This run uses the ASAP7 PDK with modified .lib files. The gates' delay, capacitance and power values were changed, so the results differ from those of the original ASAP7. The other PDK files (.lef, .gds, wire RC) are unchanged.

==> src/rtl/uart_frame_pkg.sv <==
// Shared types and constants for the UART frame receiver.
package uart_frame_pkg;

  // Decoder states: hunt for sync, collect length/payload/checksum, then drain.
  typedef enum logic [2:0] {
    ST_HUNT    = 3'd0,
    ST_GET_LEN = 3'd1,
    ST_GET_PAY = 3'd2,
    ST_GET_CHK = 3'd3,
    ST_DRAIN   = 3'd4
  } frame_state_t;

  // Default frame start marker.
  localparam logic [7:0] DEFAULT_SYNC_BYTE = 8'hA5;

  // Width of the running checksum (modulo-256 sum).
  localparam int unsigned CHK_W = 8;

  typedef logic [CHK_W-1:0] chk_t;

  // Modulo-256 checksum accumulate; the carry out is dropped on purpose.
  function automatic chk_t chk_add(input chk_t acc, input logic [7:0] b);
    chk_t res;
    res = acc + b;
    return res;
  endfunction

endpackage

==> src/rtl/uart_frame_rx_counter.sv <==
// Free-running clearable up-counter used as the inter-byte idle timer.
module uart_frame_rx_counter #(
  parameter int unsigned W = 16
) (
  input  logic         clk,
  input  logic         rst,
  input  logic         clr,
  input  logic         en,
  output logic [W-1:0] count
);

  logic [W-1:0] count_q;
  logic [W-1:0] count_d;

  // Next count: clear has priority over increment, otherwise hold.
  always_comb begin
    count_d = count_q;
    if (clr) begin
      count_d = '0;
    end else if (en) begin
      count_d = count_q + {{(W-1){1'b0}}, 1'b1};
    end else begin
      count_d = count_q;
    end
  end

  // Count register with synchronous reset.
  always_ff @(posedge clk) begin
    if (rst) begin
      count_q <= '0;
    end else begin
      count_q <= count_d;
    end
  end

  assign count = count_q;

endmodule

==> src/rtl/uart_frame_rx.sv <==
// Frame decoder: SYNC, LEN, LEN payload bytes, CHK = (LEN + sum payload) mod 256.
// A validated payload is drained over a valid/ready byte stream with a last flag;
// bad length, bad checksum, mid-frame idle gaps and bytes arriving while draining
// are reported as one-cycle registered error pulses.
module uart_frame_rx
  import uart_frame_pkg::*;
#(
  parameter logic [7:0]  SYNC_BYTE = DEFAULT_SYNC_BYTE,
  parameter int unsigned MAX_LEN   = 16,
  parameter int unsigned TIMEOUT   = 52083
) (
  input  logic       clk,
  input  logic       rst,
  input  logic [7:0] byte_in,
  input  logic       byte_valid,
  output logic [7:0] out_data,
  output logic       out_valid,
  input  logic       out_ready,
  output logic       out_last,
  output logic       crc_err,
  output logic       len_err,
  output logic       timeout_err,
  output logic       overrun_err
);

  localparam int unsigned IDX_W    = (MAX_LEN > 1) ? $clog2(MAX_LEN) : 1;
  localparam int unsigned CNT_W    = (TIMEOUT > 1) ? $clog2(TIMEOUT) : 1;
  localparam logic [7:0]  MAX_LEN_B = 8'(MAX_LEN);
  localparam logic [CNT_W-1:0] TMO_LAST = CNT_W'(TIMEOUT - 1);

  frame_state_t state_q, state_d;

  logic [7:0] len_q, len_d;
  chk_t       sum_q, sum_d;
  logic [7:0] wr_idx_q, wr_idx_d;
  logic [7:0] rd_idx_q, rd_idx_d;

  logic [7:0] out_data_q, out_data_d;
  logic       out_valid_q, out_valid_d;
  logic       out_last_q, out_last_d;
  logic       crc_err_q, crc_err_d;
  logic       len_err_q, len_err_d;
  logic       timeout_err_q, timeout_err_d;
  logic       overrun_err_q, overrun_err_d;

  // Payload storage; deliberately not reset, only read inside a validated frame.
  logic [7:0] buf_q [MAX_LEN];
  logic       buf_we;

  logic [CNT_W-1:0] idle_cnt;
  logic             mid_frame;
  logic             tmo_hit;
  logic             cnt_clr;
  logic             len_ok;
  logic             xfer;
  logic [7:0]       rd_nxt;
  chk_t             sum_add;

  assign mid_frame = (state_q == ST_GET_LEN) || (state_q == ST_GET_PAY) ||
                     (state_q == ST_GET_CHK);
  // A byte in the same cycle always wins over the timeout.
  assign tmo_hit   = mid_frame && !byte_valid && (idle_cnt == TMO_LAST);
  // Idle timer only runs mid-frame; holding it at zero elsewhere also clears it on entry.
  assign cnt_clr   = byte_valid || !mid_frame || tmo_hit;
  assign len_ok    = (byte_in != 8'd0) && (byte_in <= MAX_LEN_B);
  assign xfer      = out_valid_q && out_ready;
  assign rd_nxt    = rd_idx_q + 8'd1;
  assign sum_add   = chk_add(sum_q, byte_in);

  uart_frame_rx_counter #(
    .W (CNT_W)
  ) u_idle_cnt (
    .clk   (clk),
    .rst   (rst),
    .clr   (cnt_clr),
    .en    (mid_frame),
    .count (idle_cnt)
  );

  // State register.
  always_ff @(posedge clk) begin
    if (rst) begin
      state_q <= ST_HUNT;
    end else begin
      state_q <= state_d;
    end
  end

  // Next-state logic: one transition per accepted byte, or on idle timeout.
  always_comb begin
    state_d = state_q;
    case (state_q)
      ST_HUNT: begin
        if (byte_valid && (byte_in == SYNC_BYTE)) begin
          state_d = ST_GET_LEN;
        end else begin
          state_d = ST_HUNT;
        end
      end
      ST_GET_LEN: begin
        if (byte_valid) begin
          if (len_ok) begin
            state_d = ST_GET_PAY;
          end else begin
            state_d = ST_HUNT;
          end
        end else if (tmo_hit) begin
          state_d = ST_HUNT;
        end else begin
          state_d = ST_GET_LEN;
        end
      end
      ST_GET_PAY: begin
        if (byte_valid) begin
          if (wr_idx_q == (len_q - 8'd1)) begin
            state_d = ST_GET_CHK;
          end else begin
            state_d = ST_GET_PAY;
          end
        end else if (tmo_hit) begin
          state_d = ST_HUNT;
        end else begin
          state_d = ST_GET_PAY;
        end
      end
      ST_GET_CHK: begin
        if (byte_valid) begin
          if (byte_in == sum_q) begin
            state_d = ST_DRAIN;
          end else begin
            state_d = ST_HUNT;
          end
        end else if (tmo_hit) begin
          state_d = ST_HUNT;
        end else begin
          state_d = ST_GET_CHK;
        end
      end
      ST_DRAIN: begin
        if (xfer && out_last_q) begin
          state_d = ST_HUNT;
        end else begin
          state_d = ST_DRAIN;
        end
      end
      default: begin
        state_d = ST_HUNT;
      end
    endcase
  end

  // Datapath and output next values; outputs are precomputed so they leave flops.
  always_comb begin
    len_d         = len_q;
    sum_d         = sum_q;
    wr_idx_d      = wr_idx_q;
    rd_idx_d      = rd_idx_q;
    out_data_d    = out_data_q;
    out_valid_d   = out_valid_q;
    out_last_d    = out_last_q;
    crc_err_d     = 1'b0;
    len_err_d     = 1'b0;
    timeout_err_d = 1'b0;
    overrun_err_d = 1'b0;
    buf_we        = 1'b0;
    case (state_q)
      ST_HUNT: begin
        out_valid_d = 1'b0;
        out_last_d  = 1'b0;
      end
      ST_GET_LEN: begin
        if (byte_valid) begin
          if (len_ok) begin
            len_d    = byte_in;
            sum_d    = byte_in;
            wr_idx_d = 8'd0;
          end else begin
            len_err_d = 1'b1;
          end
        end else if (tmo_hit) begin
          timeout_err_d = 1'b1;
        end else begin
          len_d = len_q;
        end
      end
      ST_GET_PAY: begin
        if (byte_valid) begin
          buf_we   = 1'b1;
          sum_d    = sum_add;
          wr_idx_d = wr_idx_q + 8'd1;
        end else if (tmo_hit) begin
          timeout_err_d = 1'b1;
        end else begin
          sum_d = sum_q;
        end
      end
      ST_GET_CHK: begin
        if (byte_valid) begin
          if (byte_in == sum_q) begin
            rd_idx_d    = 8'd0;
            out_valid_d = 1'b1;
            out_data_d  = buf_q[0];
            out_last_d  = (len_q == 8'd1);
          end else begin
            crc_err_d = 1'b1;
          end
        end else if (tmo_hit) begin
          timeout_err_d = 1'b1;
        end else begin
          sum_d = sum_q;
        end
      end
      ST_DRAIN: begin
        // Bytes arriving while draining are dropped, sync included.
        overrun_err_d = byte_valid;
        if (xfer) begin
          if (out_last_q) begin
            out_valid_d = 1'b0;
            out_last_d  = 1'b0;
            out_data_d  = 8'd0;
          end else begin
            rd_idx_d   = rd_nxt;
            out_data_d = buf_q[rd_nxt[IDX_W-1:0]];
            out_last_d = (rd_nxt == (len_q - 8'd1));
          end
        end else begin
          out_data_d = out_data_q;
        end
      end
      default: begin
        out_valid_d = 1'b0;
        out_last_d  = 1'b0;
      end
    endcase
  end

  // Datapath and output registers; reset aborts any frame silently.
  always_ff @(posedge clk) begin
    if (rst) begin
      len_q         <= 8'd0;
      sum_q         <= '0;
      wr_idx_q      <= 8'd0;
      rd_idx_q      <= 8'd0;
      out_data_q    <= 8'd0;
      out_valid_q   <= 1'b0;
      out_last_q    <= 1'b0;
      crc_err_q     <= 1'b0;
      len_err_q     <= 1'b0;
      timeout_err_q <= 1'b0;
      overrun_err_q <= 1'b0;
    end else begin
      len_q         <= len_d;
      sum_q         <= sum_d;
      wr_idx_q      <= wr_idx_d;
      rd_idx_q      <= rd_idx_d;
      out_data_q    <= out_data_d;
      out_valid_q   <= out_valid_d;
      out_last_q    <= out_last_d;
      crc_err_q     <= crc_err_d;
      len_err_q     <= len_err_d;
      timeout_err_q <= timeout_err_d;
      overrun_err_q <= overrun_err_d;
    end
  end

  // Payload buffer write port.
  always_ff @(posedge clk) begin
    if (buf_we) begin
      buf_q[wr_idx_q[IDX_W-1:0]] <= byte_in;
    end
  end

  assign out_data    = out_data_q;
  assign out_valid   = out_valid_q;
  assign out_last    = out_last_q;
  assign crc_err     = crc_err_q;
  assign len_err     = len_err_q;
  assign timeout_err = timeout_err_q;
  assign overrun_err = overrun_err_q;

endmodule

==> config.mk <==
export PLATFORM = asap7
export DESIGN_NAME = uart_frame_rx
export DESIGN_NICKNAME = d
export VERILOG_FILES = /design/src/rtl/uart_frame_pkg.sv /design/src/rtl/uart_frame_rx_counter.sv /design/src/rtl/uart_frame_rx.sv
export SDC_FILE = /design/constraint.sdc
export NUM_CORES = 1
export LEC_CHECK = 0
export BUFFER_PORTS_ARGS = -buffer_cell BUFx2_ASAP7_75t_R
export CAP_MARGIN = 0
export CORE_ASPECT_RATIO = 0.6
export CORE_MARGIN = 1
export CORE_UTILIZATION = 24
export CORNER = TC
export CTS_BUF_LIST = BUFx4_ASAP7_75t_R BUFx8_ASAP7_75t_R
export CTS_CLUSTER_SIZE = 20
export DETAILED_ROUTE_END_ITERATION = 8
export GPL_ROUTABILITY_DRIVEN = 0
export SLEW_MARGIN = 20
export SYNTH_ARGS = -nofsm -noshare
export SYNTH_HDL_FRONTEND = slang
export SYNTH_SLANG_ARGS = --single-unit
export TC_NLDM_LIB_FILES = /design/modified/asap7sc7p5t_AO_RVT_TT_nldm_211120.lib /design/modified/asap7sc7p5t_INVBUF_RVT_TT_nldm_220122.lib /design/modified/asap7sc7p5t_OA_RVT_TT_nldm_211120.lib /design/modified/asap7sc7p5t_SIMPLE_RVT_TT_nldm_211120.lib /design/modified/asap7sc7p5t_SEQ_RVT_TT_nldm_220123.lib
==> constraint.sdc <==
# times in ps, capacitances in fF
create_clock -name clk -period 433 [get_ports clk]
set_input_delay 0 -clock clk [delete_from_list [all_inputs] [get_ports clk]]
set_output_delay 0 -clock clk [all_outputs]
set_load 2 [all_outputs]
==> asap7_excerpts/config.mk <==
# Excerpt of asap7/config.mk
# The design's config.mk overrides what is set with ?=.
export DONT_USE_CELLS          = *x1p*_ASAP7* *xp*_ASAP7*
export DONT_USE_CELLS          += SDF* ICG*
export IO_PLACER_H             ?= M4
export IO_PLACER_V             ?= M5
export PLACE_DENSITY ?= 0.60
export MIN_ROUTING_LAYER       ?= M2
export MIN_CLK_ROUTING_LAYER   ?= M4
export MAX_ROUTING_LAYER       ?= M7
==> asap7_excerpts/tech.lef <==
# Excerpt of asap7/lef/asap7_tech_1x_201209.lef
LAYER M2
  TYPE ROUTING ;
  DIRECTION HORIZONTAL ;
  WIDTH 0.018 ;
  PITCH 0.045 0.036 ;
END M2
LAYER M3
  TYPE ROUTING ;
  DIRECTION VERTICAL ;
  PITCH 0.036 ;
  WIDTH 0.018 ;
END M3
LAYER M4
  TYPE ROUTING ;
  DIRECTION HORIZONTAL ;
  PITCH 0.048 ;
  WIDTH 0.024 ;
END M4
LAYER M5
  TYPE ROUTING ;
  DIRECTION VERTICAL ;
  PITCH 0.048 ;
  WIDTH 0.024 ;
END M5
LAYER M6
  TYPE ROUTING ;
  DIRECTION HORIZONTAL ;
  PITCH 0.064 ;
  WIDTH 0.032 ;
END M6
LAYER M7
  TYPE ROUTING ;
  DIRECTION VERTICAL ;
  PITCH 0.064 ;
  WIDTH 0.032 ;
  TYPE ROUTING ;
  DIRECTION VERTICAL ;
END M7
# Excerpt of asap7/lef/asap7sc7p5t_28_R_1x_220121a.lef
SITE asap7sc7p5t
  CLASS CORE ;
  SIZE 0.054 BY 0.270 ;
END asap7sc7p5t
==> asap7_excerpts/setRC.tcl <==
# Excerpt of asap7/setRC.tcl
# Resistance in kohm and capacitance in fF, per um of wire. Final timing uses extracted values instead.
set_layer_rc -layer M2 -resistance 4.62311E-02 -capacitance 1.84542E-01
set_layer_rc -layer M3 -resistance 3.63251E-02 -capacitance 1.53955E-01
set_layer_rc -layer M4 -resistance 2.03083E-02 -capacitance 1.89434E-01
set_layer_rc -layer M5 -resistance 1.93005E-02 -capacitance 1.71593E-01
set_layer_rc -layer M6 -resistance 1.18619E-02 -capacitance 1.76146E-01
set_layer_rc -layer M7 -resistance 1.25311E-02 -capacitance 1.47030E-01
set_wire_rc -signal -resistance 3.23151E-02 -capacitance 1.73323E-01
set_wire_rc -clock -resistance 5.13971E-02 -capacitance 1.44549E-01
==> asap7_excerpts/modified/cells.lib <==
/* Modified .lib (not the original ASAP7 values) */
/* Excerpt of the modified library that the flow read. Cells: for some kinds of gate, the type with
   the most total area after synthesis (run 1). It also covers part of the worst setup path after
   layout (run 1). Some of that path's arcs have their delay table, with only the index points near
   the path's slews and loads. Of an arc's conditions, only those that set its delay on the path are
   kept. The other tables are samples, cut to their first index points. Units and nominal
   conditions, the same in each file, are given once. Everything else is left out. */
/* /design/modified/asap7sc7p5t_AO_RVT_TT_nldm_211120.lib (modified) */
library (asap7sc7p5t_AO_RVT_TT_nldm_211120) {
  delay_model : table_lookup;
  capacitive_load_unit (1,ff);
  leakage_power_unit : "1pW";
  time_unit : "1ps";
  voltage_unit : "1V";
  nom_voltage : 0.7;
  lu_table_template (delay_template_7x7_x1) {
    variable_1 : input_net_transition;
    variable_2 : total_output_net_capacitance;
  }
  power_lut_template (power_template_7x7_x1) {
    variable_1 : input_transition_time;
    variable_2 : total_output_net_capacitance;
  }
  cell (AO21x1_ASAP7_75t_R) {
    area : 0.08748;
    leakage_power () {
      value : 49.7465;
    }
    pin (Y) {
      direction : output;
      function : "(A1 * A2) + (B)";
      max_capacitance : 46.08;
      timing () {
        related_pin : "A1";
        timing_sense : positive_unate;
        timing_type : combinational;
        cell_rise (delay_template_7x7_x1) {
          index_1 ("5, 10");
          index_2 ("0.72, 1.44, 2.88");
          values ( \
            "15.6505, 18.7223, 24.3041", \
            "16.6904, 19.7607, 25.3374" \
          );
        }
      }
      internal_power () {
        related_pin : "B";
        when : "(!A1 * !A2)";
        rise_power (power_template_7x7_x1) {
          index_1 ("5, 10, 20");
          index_2 ("0.72, 1.44, 2.88");
          values ( \
            "0.136447, 0.14192, 0.146401", \
            "0.130831, 0.135995, 0.14064", \
            "0.125329, 0.129681, 0.135543" \
          );
        }
      }
    }
    pin (A1) {
      direction : input;
      capacitance : 0.761754;
    }
    pin (A2) {
      direction : input;
      capacitance : 0.780927;
    }
    pin (B) {
      direction : input;
      capacitance : 0.78191;
    }
  }
}
/* /design/modified/asap7sc7p5t_INVBUF_RVT_TT_nldm_220122.lib (modified) */
library (asap7sc7p5t_INVBUF_RVT_TT_nldm_211120) {
  lu_table_template (delay_template_7x7_x1) {
    variable_1 : input_net_transition;
    variable_2 : total_output_net_capacitance;
  }
  cell (BUFx10_ASAP7_75t_R) {
    area : 0.20412;
    pin (Y) {
      direction : output;
      function : "A";
      max_capacitance : 368.64;
      timing () {
        related_pin : "A";
        timing_sense : positive_unate;
        timing_type : combinational;
        cell_fall (delay_template_7x7_x1) {
          index_1 ("20, 40, 80");
          index_2 ("46.08, 92.16, 184.32");
          values ( \
            "28.7163, 39.1625, 59.6377", \
            "33.3258, 43.7919, 64.2156", \
            "40.8193, 51.2949, 71.713" \
          );
        }
      }
    }
    pin (A) {
      direction : input;
      capacitance : 1.78627;
    }
  }
  cell (BUFx2_ASAP7_75t_R) {
    area : 0.0729;
    leakage_power () {
      value : 106.412;
    }
    pin (Y) {
      direction : output;
      function : "A";
      max_capacitance : 92.16;
    }
    pin (A) {
      direction : input;
      capacitance : 0.790733;
    }
  }
  cell (INVx1_ASAP7_75t_R) {
    area : 0.04374;
    leakage_power () {
      value : 23.0215;
    }
    pin (Y) {
      direction : output;
      function : "!A";
      max_capacitance : 46.08;
      timing () {
        related_pin : "A";
        timing_sense : negative_unate;
        timing_type : combinational;
        cell_rise (delay_template_7x7_x1) {
          index_1 ("5, 10, 20");
          index_2 ("0.72, 1.44, 2.88");
          values ( \
            "7.11436, 10.1365, 16.0428", \
            "8.96034, 11.9644, 17.8323", \
            "11.941, 15.7267, 21.7995" \
          );
        }
      }
    }
    pin (A) {
      direction : input;
      capacitance : 0.743914;
    }
  }
}
/* /design/modified/asap7sc7p5t_OA_RVT_TT_nldm_211120.lib (modified) */
library (asap7sc7p5t_OA_RVT_TT_nldm_211120) {
  lu_table_template (delay_template_7x7_x1) {
    variable_1 : input_net_transition;
    variable_2 : total_output_net_capacitance;
  }
  cell (OA21x2_ASAP7_75t_R) {
    area : 0.10206;
    leakage_power () {
      value : 71.1288;
    }
    pin (Y) {
      direction : output;
      function : "(A1 * B) + (A2 * B)";
      max_capacitance : 92.16;
      timing () {
        related_pin : "A1";
        timing_sense : positive_unate;
        timing_type : combinational;
        cell_rise (delay_template_7x7_x1) {
          index_1 ("5, 10");
          index_2 ("1.44, 2.88");
          values ( \
            "17.0383, 20.0173", \
            "18.2668, 21.2438" \
          );
        }
      }
    }
    pin (A1) {
      direction : input;
      capacitance : 0.748823;
    }
    pin (A2) {
      direction : input;
      capacitance : 0.789603;
    }
    pin (B) {
      direction : input;
      capacitance : 0.773083;
    }
  }
}
/* /design/modified/asap7sc7p5t_SIMPLE_RVT_TT_nldm_211120.lib (modified) */
library (asap7sc7p5t_SIMPLE_RVT_TT_nldm_211120) {
  lu_table_template (delay_template_7x7_x1) {
    variable_1 : input_net_transition;
    variable_2 : total_output_net_capacitance;
  }
  power_lut_template (power_template_7x7_x1) {
    variable_1 : input_transition_time;
    variable_2 : total_output_net_capacitance;
  }
  cell (AND2x2_ASAP7_75t_R) {
    area : 0.08748;
    leakage_power () {
      value : 124.322;
    }
    pin (Y) {
      direction : output;
      function : "(A * B)";
      max_capacitance : 92.16;
    }
    pin (A) {
      direction : input;
      capacitance : 0.710489;
    }
    pin (B) {
      direction : input;
      capacitance : 0.773693;
    }
  }
  cell (AND5x1_ASAP7_75t_R) {
    area : 0.11664;
    pin (Y) {
      direction : output;
      function : "(A * B * C * D * E)";
      max_capacitance : 368.64;
      timing () {
        related_pin : "B";
        timing_sense : positive_unate;
        timing_type : combinational;
        cell_rise (delay_template_7x7_x1) {
          index_1 ("10, 20");
          index_2 ("5.76, 11.52");
          values ( \
            "52.4775, 73.6522", \
            "54.5012, 75.6806" \
          );
        }
      }
    }
    pin (A) {
      direction : input;
      capacitance : 0.757717;
    }
    pin (B) {
      direction : input;
      capacitance : 0.687463;
    }
    pin (C) {
      direction : input;
      capacitance : 0.686099;
    }
    pin (D) {
      direction : input;
      capacitance : 0.688214;
    }
    pin (E) {
      direction : input;
      capacitance : 0.742385;
    }
  }
  cell (FAx1_ASAP7_75t_R) {
    area : 0.20412;
    leakage_power () {
      value : 91.2413;
    }
    pin (CON) {
      direction : output;
      function : "(!A * !B) + (!A * !CI) + (!B * !CI)";
      max_capacitance : 46.08;
      timing () {
        related_pin : "A";
        timing_sense : negative_unate;
        timing_type : combinational;
        cell_rise (delay_template_7x7_x1) {
          index_1 ("5, 10, 20");
          index_2 ("0.72, 1.44");
          values ( \
            "15.1549, 19.6005", \
            "16.4172, 20.9052", \
            "18.676, 23.1584" \
          );
        }
      }
    }
    pin (SN) {
      direction : output;
      function : "(A * B * !CI) + (A * !B * CI) + (!A * B * CI) + (!A * !B * !CI)";
      max_capacitance : 46.08;
    }
    pin (A) {
      direction : input;
      capacitance : 1.8635;
    }
    pin (B) {
      direction : input;
      capacitance : 2.03664;
    }
    pin (CI) {
      direction : input;
      capacitance : 1.52435;
    }
  }
  cell (NAND2x1_ASAP7_75t_R) {
    area : 0.08748;
    leakage_power () {
      value : 41.9683;
    }
    pin (Y) {
      direction : output;
      function : "(!A) + (!B)";
      max_capacitance : 46.08;
      timing () {
        related_pin : "A";
        timing_sense : negative_unate;
        timing_type : combinational;
        cell_rise (delay_template_7x7_x1) {
          index_1 ("5, 10");
          index_2 ("0.72, 1.44, 2.88");
          values ( \
            "7.99037, 10.2728, 14.7246", \
            "9.31123, 11.6686, 16.1055" \
          );
        }
      }
    }
    pin (A) {
      direction : input;
      capacitance : 1.02979;
    }
    pin (B) {
      direction : input;
      capacitance : 1.02994;
    }
  }
  cell (NOR2x1_ASAP7_75t_R) {
    area : 0.08748;
    leakage_power () {
      value : 50.0583;
    }
    pin (Y) {
      direction : output;
      function : "(!A * !B)";
      max_capacitance : 46.08;
      timing () {
        related_pin : "A";
        timing_sense : negative_unate;
        timing_type : combinational;
        cell_fall (delay_template_7x7_x1) {
          index_1 ("80, 160, 320");
          index_2 ("2.88, 5.76");
          values ( \
            "30.9947, 41.6831", \
            "42.0368, 56.6672", \
            "57.1091, 76.9711" \
          );
        }
      }
      internal_power () {
        related_pin : "B";
        rise_power (power_template_7x7_x1) {
          index_1 ("5, 10");
          index_2 ("0.72, 1.44");
          values ( \
            "0.205273, 0.209296", \
            "0.198765, 0.204955" \
          );
        }
      }
    }
    pin (A) {
      direction : input;
      capacitance : 1.42193;
    }
    pin (B) {
      direction : input;
      capacitance : 1.4444;
    }
  }
  cell (OR3x1_ASAP7_75t_R) {
    area : 0.08748;
    leakage_power () {
      value : 71.1263;
    }
    pin (Y) {
      direction : output;
      function : "(A) + (B) + (C)";
      max_capacitance : 46.08;
      timing () {
        related_pin : "C";
        timing_sense : positive_unate;
        timing_type : combinational;
        cell_rise (delay_template_7x7_x1) {
          index_1 ("10, 20");
          index_2 ("0.72, 1.44");
          values ( \
            "17.7754, 21.2665", \
            "21.2601, 24.7022" \
          );
        }
      }
    }
    pin (A) {
      direction : input;
      capacitance : 0.810367;
    }
    pin (B) {
      direction : input;
      capacitance : 0.757695;
    }
    pin (C) {
      direction : input;
      capacitance : 0.758087;
    }
  }
  cell (XNOR2x2_ASAP7_75t_R) {
    area : 0.16038;
    leakage_power () {
      value : 208.153;
    }
    pin (Y) {
      direction : output;
      function : "(A * B) + (!A * !B)";
      max_capacitance : 92.16;
      timing () {
        related_pin : "A";
        timing_sense : negative_unate;
        timing_type : combinational;
        when : "!B";
        cell_rise (delay_template_7x7_x1) {
          index_1 ("40, 80, 160");
          index_2 ("1.44, 2.88");
          values ( \
            "33.9529, 37.0031", \
            "39.2133, 42.253", \
            "46.4541, 49.5023" \
          );
        }
      }
    }
    pin (A) {
      direction : input;
      capacitance : 1.12828;
    }
    pin (B) {
      direction : input;
      capacitance : 1.0908;
    }
  }
}
/* /design/modified/asap7sc7p5t_SEQ_RVT_TT_nldm_220123.lib (modified) */
library (asap7sc7p5t_SEQ_RVT_TT_nldm_220123) {
  lu_table_template (delay_template_7x7) {
    variable_1 : input_net_transition;
    variable_2 : total_output_net_capacitance;
  }
  power_lut_template (passive_power_template_7x1) {
    variable_1 : input_transition_time;
  }
  cell (DFFHQNx1_ASAP7_75t_R) {
    area : 0.2916;
    leakage_power () {
      value : 195.276;
    }
    pin (QN) {
      direction : output;
      function : "IQN";
      max_capacitance : 46.08;
    }
    pin (CLK) {
      direction : input;
      capacitance : 0.517462;
      internal_power () {
        when : "(!D * !QN)";
        fall_power (passive_power_template_7x1) {
          index_1 ("5, 10, 20");
          values ( \
            "0.935354, 0.92976, 0.920145" \
          );
        }
      }
    }
    pin (D) {
      direction : input;
      capacitance : 0.609116;
    }
    ff (IQN,IQNN) {
      clocked_on : "CLK";
      next_state : "!D";
    }
  }
  cell (DFFHQNx2_ASAP7_75t_R) {
    area : 0.30618;
    pin (QN) {
      direction : output;
      function : "IQN";
      max_capacitance : 92.16;
      timing () {
        related_pin : "CLK";
        timing_sense : non_unate;
        timing_type : rising_edge;
        cell_fall (delay_template_7x7) {
          index_1 ("10, 20");
          index_2 ("1.44, 2.88, 5.76");
          values ( \
            "64.5817, 71.215, 81.5518", \
            "68.2222, 74.857, 85.1895" \
          );
        }
      }
    }
    pin (CLK) {
      direction : input;
      capacitance : 0.517596;
    }
    pin (D) {
      direction : input;
      capacitance : 0.609342;
    }
    ff (IQN,IQNN) {
      clocked_on : "CLK";
      next_state : "!D";
    }
  }
}
The following results are with the modified .lib, not the original.
# --- Cells and area after synthesis (run 1), for the excerpt's cell types ---
synth_cell_usage:
  columns: ["lib_cell", "n", "area_um2"]
  rows:
  - ["DFFHQNx1", 193, 56.279]
  - ["AO21x1", 134, 11.722]
  - ["NOR2x1", 100, 8.748]
  - ["OA21x2", 80, 8.165]
  - ["NAND2x1", 90, 7.873]
  - ["BUFx2", 75, 5.468]
  - ["AND2x2", 50, 4.374]
  - ["XNOR2x2", 23, 3.689]
  - ["INVx1", 74, 3.237]
  - ["OR3x1", 30, 2.624]
  - ["AND5x1", 7, 0.816]
  - ["FAx1", 2, 0.408]
  - ["other types (24)", 240, 28.927]
  - ["all cells", 1098, 142.330]

# --- Cell delays on the worst setup path of the routed design (run 1) ---
# Extracted parasitics: loads include the wires, and delays are computed at the effective capacitance, not at the whole load.
layout_launch:
  path_kind: "register -> register"
  launch_clock_arrival_ps: 47.0
layout_arcs:
  columns: ["lib_cell", "pins", "edge_in_out", "wire_delay_in_ps", "in_slew_ps", "output_load_fF", "arc_delay_ps"]
  rows:
  - ["DFFHQNx2", "CLK -> QN", "rise -> fall", 0.0, 13.1, 2.71, 71.5]
  - ["BUFx10", "A -> Y", "fall -> fall", 0.2, 32.4, 69.76, 23.1]
  - ["NOR3x1", "B -> Y", "fall -> rise", 34.2, 118.4, 11.30, 65.1]
  - ["NOR2x1", "A -> Y", "rise -> fall", 3.3, 100.5, 4.92, 41.8]
  - ["XNOR2x2", "A -> Y", "fall -> rise", 0.7, 48.8, 1.02, 34.2]
  - ["AND5x1", "B -> Y", "rise -> rise", 0.1, 10.3, 1.05, 35.2]
  - ["AND5x1", "E -> Y", "rise -> rise", 0.1, 18.4, 0.83, 38.5]
  - ["OR3x1", "C -> Y", "rise -> rise", 0.1, 15.5, 0.84, 20.3]
  - ["AND3x1", "B -> Y", "rise -> rise", 0.0, 13.2, 0.79, 22.7]
layout_path_end:
  arrival_time_ps: 438.1
  t_required_ps: 465.9
  slack_ps: 27.8

The following results are with the modified .lib, not the original.
==> results of run 1 <==
sequential cells by signal (all words and copies together), names as in the netlist, 3 cells and up:
register          flops
sum_q                 8
wr_idx_q              8
u_idle_cnt.count     16
out_data              8
buf_q               128
state_q               3
len_q                 8
rd_idx_q              8
path summary, 6_finish.rpt:
check	cells after the start	end	from
worst max-delay path	8	out_last	rd_idx_q[1]
worst min-delay path	3	buf_q[3][3]	byte_in[3]
worst max register to register	8	out_last	rd_idx_q[1]
worst min register to register	2	buf_q[15][0]	buf_q[15][0]
critical path, stage by stage, from the launching register on:
cell	delay, ps
DFFHQNx2	71
BUFx10	23
NOR3x1	65
NOR2x1	42
XNOR2x2	34
AND5x1	35
AND5x1	39
OR3x1	20
AND3x1	23
cell usage in the layout (no fill, tap or decap), drive strengths merged:
| cell type | n |
|---|---|
| AO21 | 134 |
| NAND2 | 90 |
| XNOR2 | 23 |
| AO31 | 1 |
| OAI22 | 5 |
| INV | 86 |
| BUF | 83 |
| AOI221 | 2 |
| AND2 | 51 |
| AOI21 | 7 |
| MAJ | 2 |
| FA | 2 |
| OR3 | 30 |
| OA222 | 4 |
| OA22 | 9 |
| OAI21 | 18 |
| OR2 | 17 |
| OA21 | 80 |
| AO211 | 2 |
| DFFHQN | 193 |
| NOR2 | 100 |
| AO221 | 5 |
| AND4 | 11 |
| AND5 | 7 |
| AOI211 | 6 |
| AO32 | 11 |
| XOR2 | 21 |
| AO22 | 10 |
| CKINVDC | 1 |
| NAND3 | 1 |
| AND3 | 39 |
| OR4 | 14 |
| NOR3 | 2 |
| OR5 | 5 |
| OA211 | 47 |
through the flow:
step / util / power [µW] / setup slack [ps] / hold WS (ps)
after floorplan: - / 911.6 / 2.493 / 15.82
after global placement: 0.2504 / 918.2 / 42.19 / 33.86
after detailed placement: 0.2504 / 918.2 / 39.83 / 33.69
after CTS: 0.2594 / 1274 / 39.44 / 0.07934
after global routing: 0.2596 / 1290 / 26.95 / 1.069
final: 0.2596 / 1273 / 27.77 / 1.313
metal layers:
layer  vias to the layer above  part of all wire  track usage
M4                          73              0.14      0.02639
M6                           0            0.0018     0.001070
M3                         725              0.37      0.08539
M2                        5587              0.48       0.1646
M7                           -                 0            0
M5                           2             0.014     0.008400
M1                        3797                 -            -
area by class of cell:
type | count | area, µm² | area share
multi-input cells | 756 | 77.35 | 0.5098
clock inverters | 13 | 1.210 | 0.007976
inverters | 74 | 3.237 | 0.02133
flip-flops and latches | 193 | 56.31 | 0.3711
repair buffers | 64 | 5.249 | 0.03460
well taps | 173 | 5.045 | 0.03325
clock buffers | 19 | 3.324 | 0.02191
report_power, final:
group          total (µW)  switching, µW  internal, µW  leakage [µW]
Sequential            863         0.0672           863        0.0352
Clock                 378            222           156       0.00403
Combinational        31.6           22.3          9.26        0.0615
logic make-up after synthesis:
group           after synthesis  synth area share
compound gates              341            0.2565
flops                       193            0.3954
fa+ha+maj                     4          0.004712
xor+xnor                     44           0.04958
buf+inv                     149           0.06116
simple gates                367            0.2326
timing repair:
action,4_1_cts,5_1_grt
hold endpoints to repair,50,1
gates resized for setup,0,0
hold buffers,10,1
setup buffers,0,0
==> flow_summary.ini, run 1 <==
[critical_path]
cp-end-kind = register
startpoint_type = register
crit_fanout = 69
crit_type = reg2reg
cp.required_ps = 466
crit_arrival_ps = 438
r2r_slack_ps = 28

[layout]
antenna_cells = 0
nFillCells = 2446
drive_gt1_frac = 0.3172
nNetsFinal = 1120
final_cells = 1292
final_area_um2 = 151.7
synthToLayoutAreaGrowth_pct = 6.597

[sta]
drv_slew = 0
setup_viol = 0
finalHoldViolCount = 0
finClkSkew_ps = 5.678
max_freq_mhz = 2468
worst_pin_slew_ps = 232.3
final.setup.tns_ps = 0
rsz0062_at_grt = false
period_needed_ps = 405.2
slew_headroom = 0.2740
min_period_over_period = 0.9359

[route]
routedWlPerCell_um = 2.626
wl_m3_mm = 1.254
drt.antenna.violating_nets = 0
drt_wl_total_mm = 3.393
vias = 10184
drtPass1Iterations = 4
via_per_inst = 7.882
route.m4.wl_um = 462
wl_m2_mm = 1.622
drt_iter0_markers = 298
drc = 0

[yosys]
ys_types = 36
ys.flop_type = DFFHQNx1
synth_area_leader_cell = DFFHQNx1
syn_inst = 1098
synthArstFlopShare = 0
synth_nets = 1112
ys_warn_count = 1
yosysMostFrequentCell = DFFHQNx1
synthesis.area_um2 = 142.3
synthTopCellsByCount = 193 x DFFHQNx1, 134 x AO21x1, 100 x NOR2x1
syn_area_per_cell_um2 = 0.1296
yosys-top-cells-area = DFFHQNx1 40%, AO21x1 8.2%, NOR2x1 6.1%
yosysSeqAreaShare = 0.3954
synth_top_cell_area_share = 0.3954
synth-seq-cells = 193

[floorplan]
die_width_um = 33.44
num_rows = 69
dieHeight_um = 20.86
start_util = 0.2435
core_um2 = 584.5
dieArea_um2 = 697.6
pin_count = 26

[clocking]
cts_made_buffers = 17
cts_sinks = 193
cts_tree = built
clockBufferDepth = 2
htreeDepth = 4
clkTransAtPathRegs_ps = 14
clk_latency_ps = 50
cts-root-buf = BUFx8

[placed_design]
post_dp_cell_area_um2 = 146.4
dp.cells = 1249
dp_hpwl_mm = 2.364
port_buffers = 25

[pwr]
ir_worst_vdd_uv = 2583
powerDensity_nw_per_um2 = 8388
leakage_uw = 0.1008

[grt]
grt-ovfl-total = 0
grt_pass1_wl_mm = 4.957
grt_use_total = 0.05768
grt_max_degree = 70
grt_pass1_vias = 8389

[min_path]
holdCritPathClass = in2reg

[outcome]
status = completed

[run]
maxCapViolCount = 0
Power figures use the tool's default switching activity.
==> run 2: changes to the inputs <==
Settings changed: PLACE_DENSITY from default to 0.48.
The following results are with the modified .lib, not the original.
==> flow_summary.ini, run 2 (same netlist as run 1, synthesis figures left out) <==
[outcome]
status = completed

[placed_design]
port_buffers = 25
dp_hpwl_mm = 2.539
post_dp_cell_area_um2 = 147.0
dp_slack_ps = 41.85

[floorplan]
die_width_um = 33.44
num_rows = 69
pin_count = 26
dieArea_um2 = 697.6
core_um2 = 584.5
dieHeight_um = 20.86
start_util = 0.2435

[clocking]
ctsHoldBuffers = 17
clockBufferDepth = 2
clkTransAtPathRegs_ps = 16
post_cts_resized = 0
cts_sinks = 193
cts_made_buffers = 17
cts_setup_buffers = 0
htreeDepth = 4
clk_latency_ps = 51
cts_tree = built
cts-root-buf = BUFx8

[layout]
multi_input_area_um2 = 77.35
drive_gt1_frac = 0.3260
nNetsFinal = 1133
final_area_um2 = 154.0
largest_register_ffs = 128
nFillCells = 2562
layout_common_cells = 191 x DFFHQNx1, 134 x AO21x1, 100 x NOR2x1
final_common_cell = DFFHQNx1
seq_area_um2 = 56.32
synthToLayoutAreaGrowth_pct = 8.206
antenna_cells = 0

[sta]
final.setup.tns_ps = 0
rsz0062_at_grt = false
fin_ws_ps = 16.45
period_needed_ps = 416.5
min_period_over_period = 0.9620
worst_pin_slew_ps = 212.3
max_freq_mhz = 2401
setup_viol = 0
slew_headroom = 0.3364
finalHoldViolCount = 0
drv_slew = 0
finClkSkew_ps = 5.342

[pwr]
power_frac_comb = 0.025
ir_worst_vdd_uv = 1989
leakage_uw = 0.1021
switchingPower_uw = 272.5
switching_share = 0.2091
clockPowerShare = 0.313
powerDensity_nw_per_um2 = 8463
seq_power_share = 0.661
p_int_uw = 1031

[grt]
grt_max_degree = 70
grt_use_total = 0.06243
grt_pass1_wl_mm = 5.276
grt-ovfl-total = 0
grt_pass1_vias = 8608

[route]
drtPass1Iterations = 4
via_per_inst = 7.746
drt.antenna.violating_nets = 0
drt_iter0_markers = 226
drt_wl_total_mm = 3.596
drc = 0
routedWlPerCell_um = 2.756
vias = 10108

[critical_path]
cp-end-kind = register
crit_arrival_ps = 461
crit_fanout = 69
cp.required_ps = 478
startpoint_type = register
crit_type = reg2reg

[run]
maxCapViolCount = 0

[min_path]
holdCritPathClass = in2reg
[run 2: cell types whose count changed in the layout (fill, tap and decap cells not counted), moves of 2 or more]
| cell | change |
|---|---|
| BUFx2 | +6 |
| BUFx3 | +8 |
| CKINVDCx5p33 | +2 |
| INVx6 | +2 |
| INVx4 | +2 |
| INVx3 | -2 |
| INVx2 | -3 |
| BUFx8 | -2 |
| CKINVDCx6p67 | +3 |
[run 2: layout make-up]
class	instances	area share
Clock inverter	15	0.01846
Multi-Input combinational cell	756	0.5022
Sequential cell	193	0.3657
Timing Repair Buffer	77	0.04052
Inverter	74	0.02102
Clock buffer	17	0.01931
Tap cell	173	0.03276
[run 2: worst paths after layout]
check        depth (start not counted)  slack [ps]         start            to
min                                  3           3    byte_valid       crc_err
max reg2reg                          8          16   rd_idx_q[1]   out_data[7]
max                                  8          16   rd_idx_q[1]   out_data[7]
min reg2reg                          2          65  buf_q[13][6]  buf_q[13][6]
[run 2: metal layers]
layer | part of all wire | wire, µm | up-vias | GRT usage
M2 | 0.54 | 1931 | 5757 | 0.1865
M5 | 0.014 | 52 | 0 | 0.01153
M3 | 0.37 | 1343 | 477 | 0.09315
M7 | 0 | 0 | - | 0
M4 | 0.075 | 269 | 51 | 0.01728
M6 | 0 | 0 | 0 | 0
M1 | - | - | 3823 | -
[run 2: worst max-delay path, stage by stage (launching register included)]
cell	delay [ps]
DFFHQNx3	82
BUFx10	26
OA21x2	56
OR2x2	39
OR4x1	40
OA211x2	30
AO21x1	23
AO221x1	29
OA211x2	29
[run 2: stage by stage]
stage | hold WS, ps | std cells | utilization | power, µW
floorplan | 15.82 | 1098 | - | 911.6
global placement | 29.23 | 1256 | 0.2514 | 918.7
detailed placement | 28.65 | 1256 | 0.2514 | 918.6
CTS | 0.6664 | 1305 | 0.2635 | 1310
global route | 2.917 | 1305 | 0.2635 | 1325
finish | 3.382 | 1305 | 0.2635 | 1303
[run 2: power by group through the flow]
stage	Combinational, µW	Sequential (µW)	Clock [µW]
floorplan	23.0	889	0
global placement	30.2	889	0
detailed placement	30.0	889	0
CTS	32.9	863	414
global route	34.2	860	431
finish	32.8	862	409
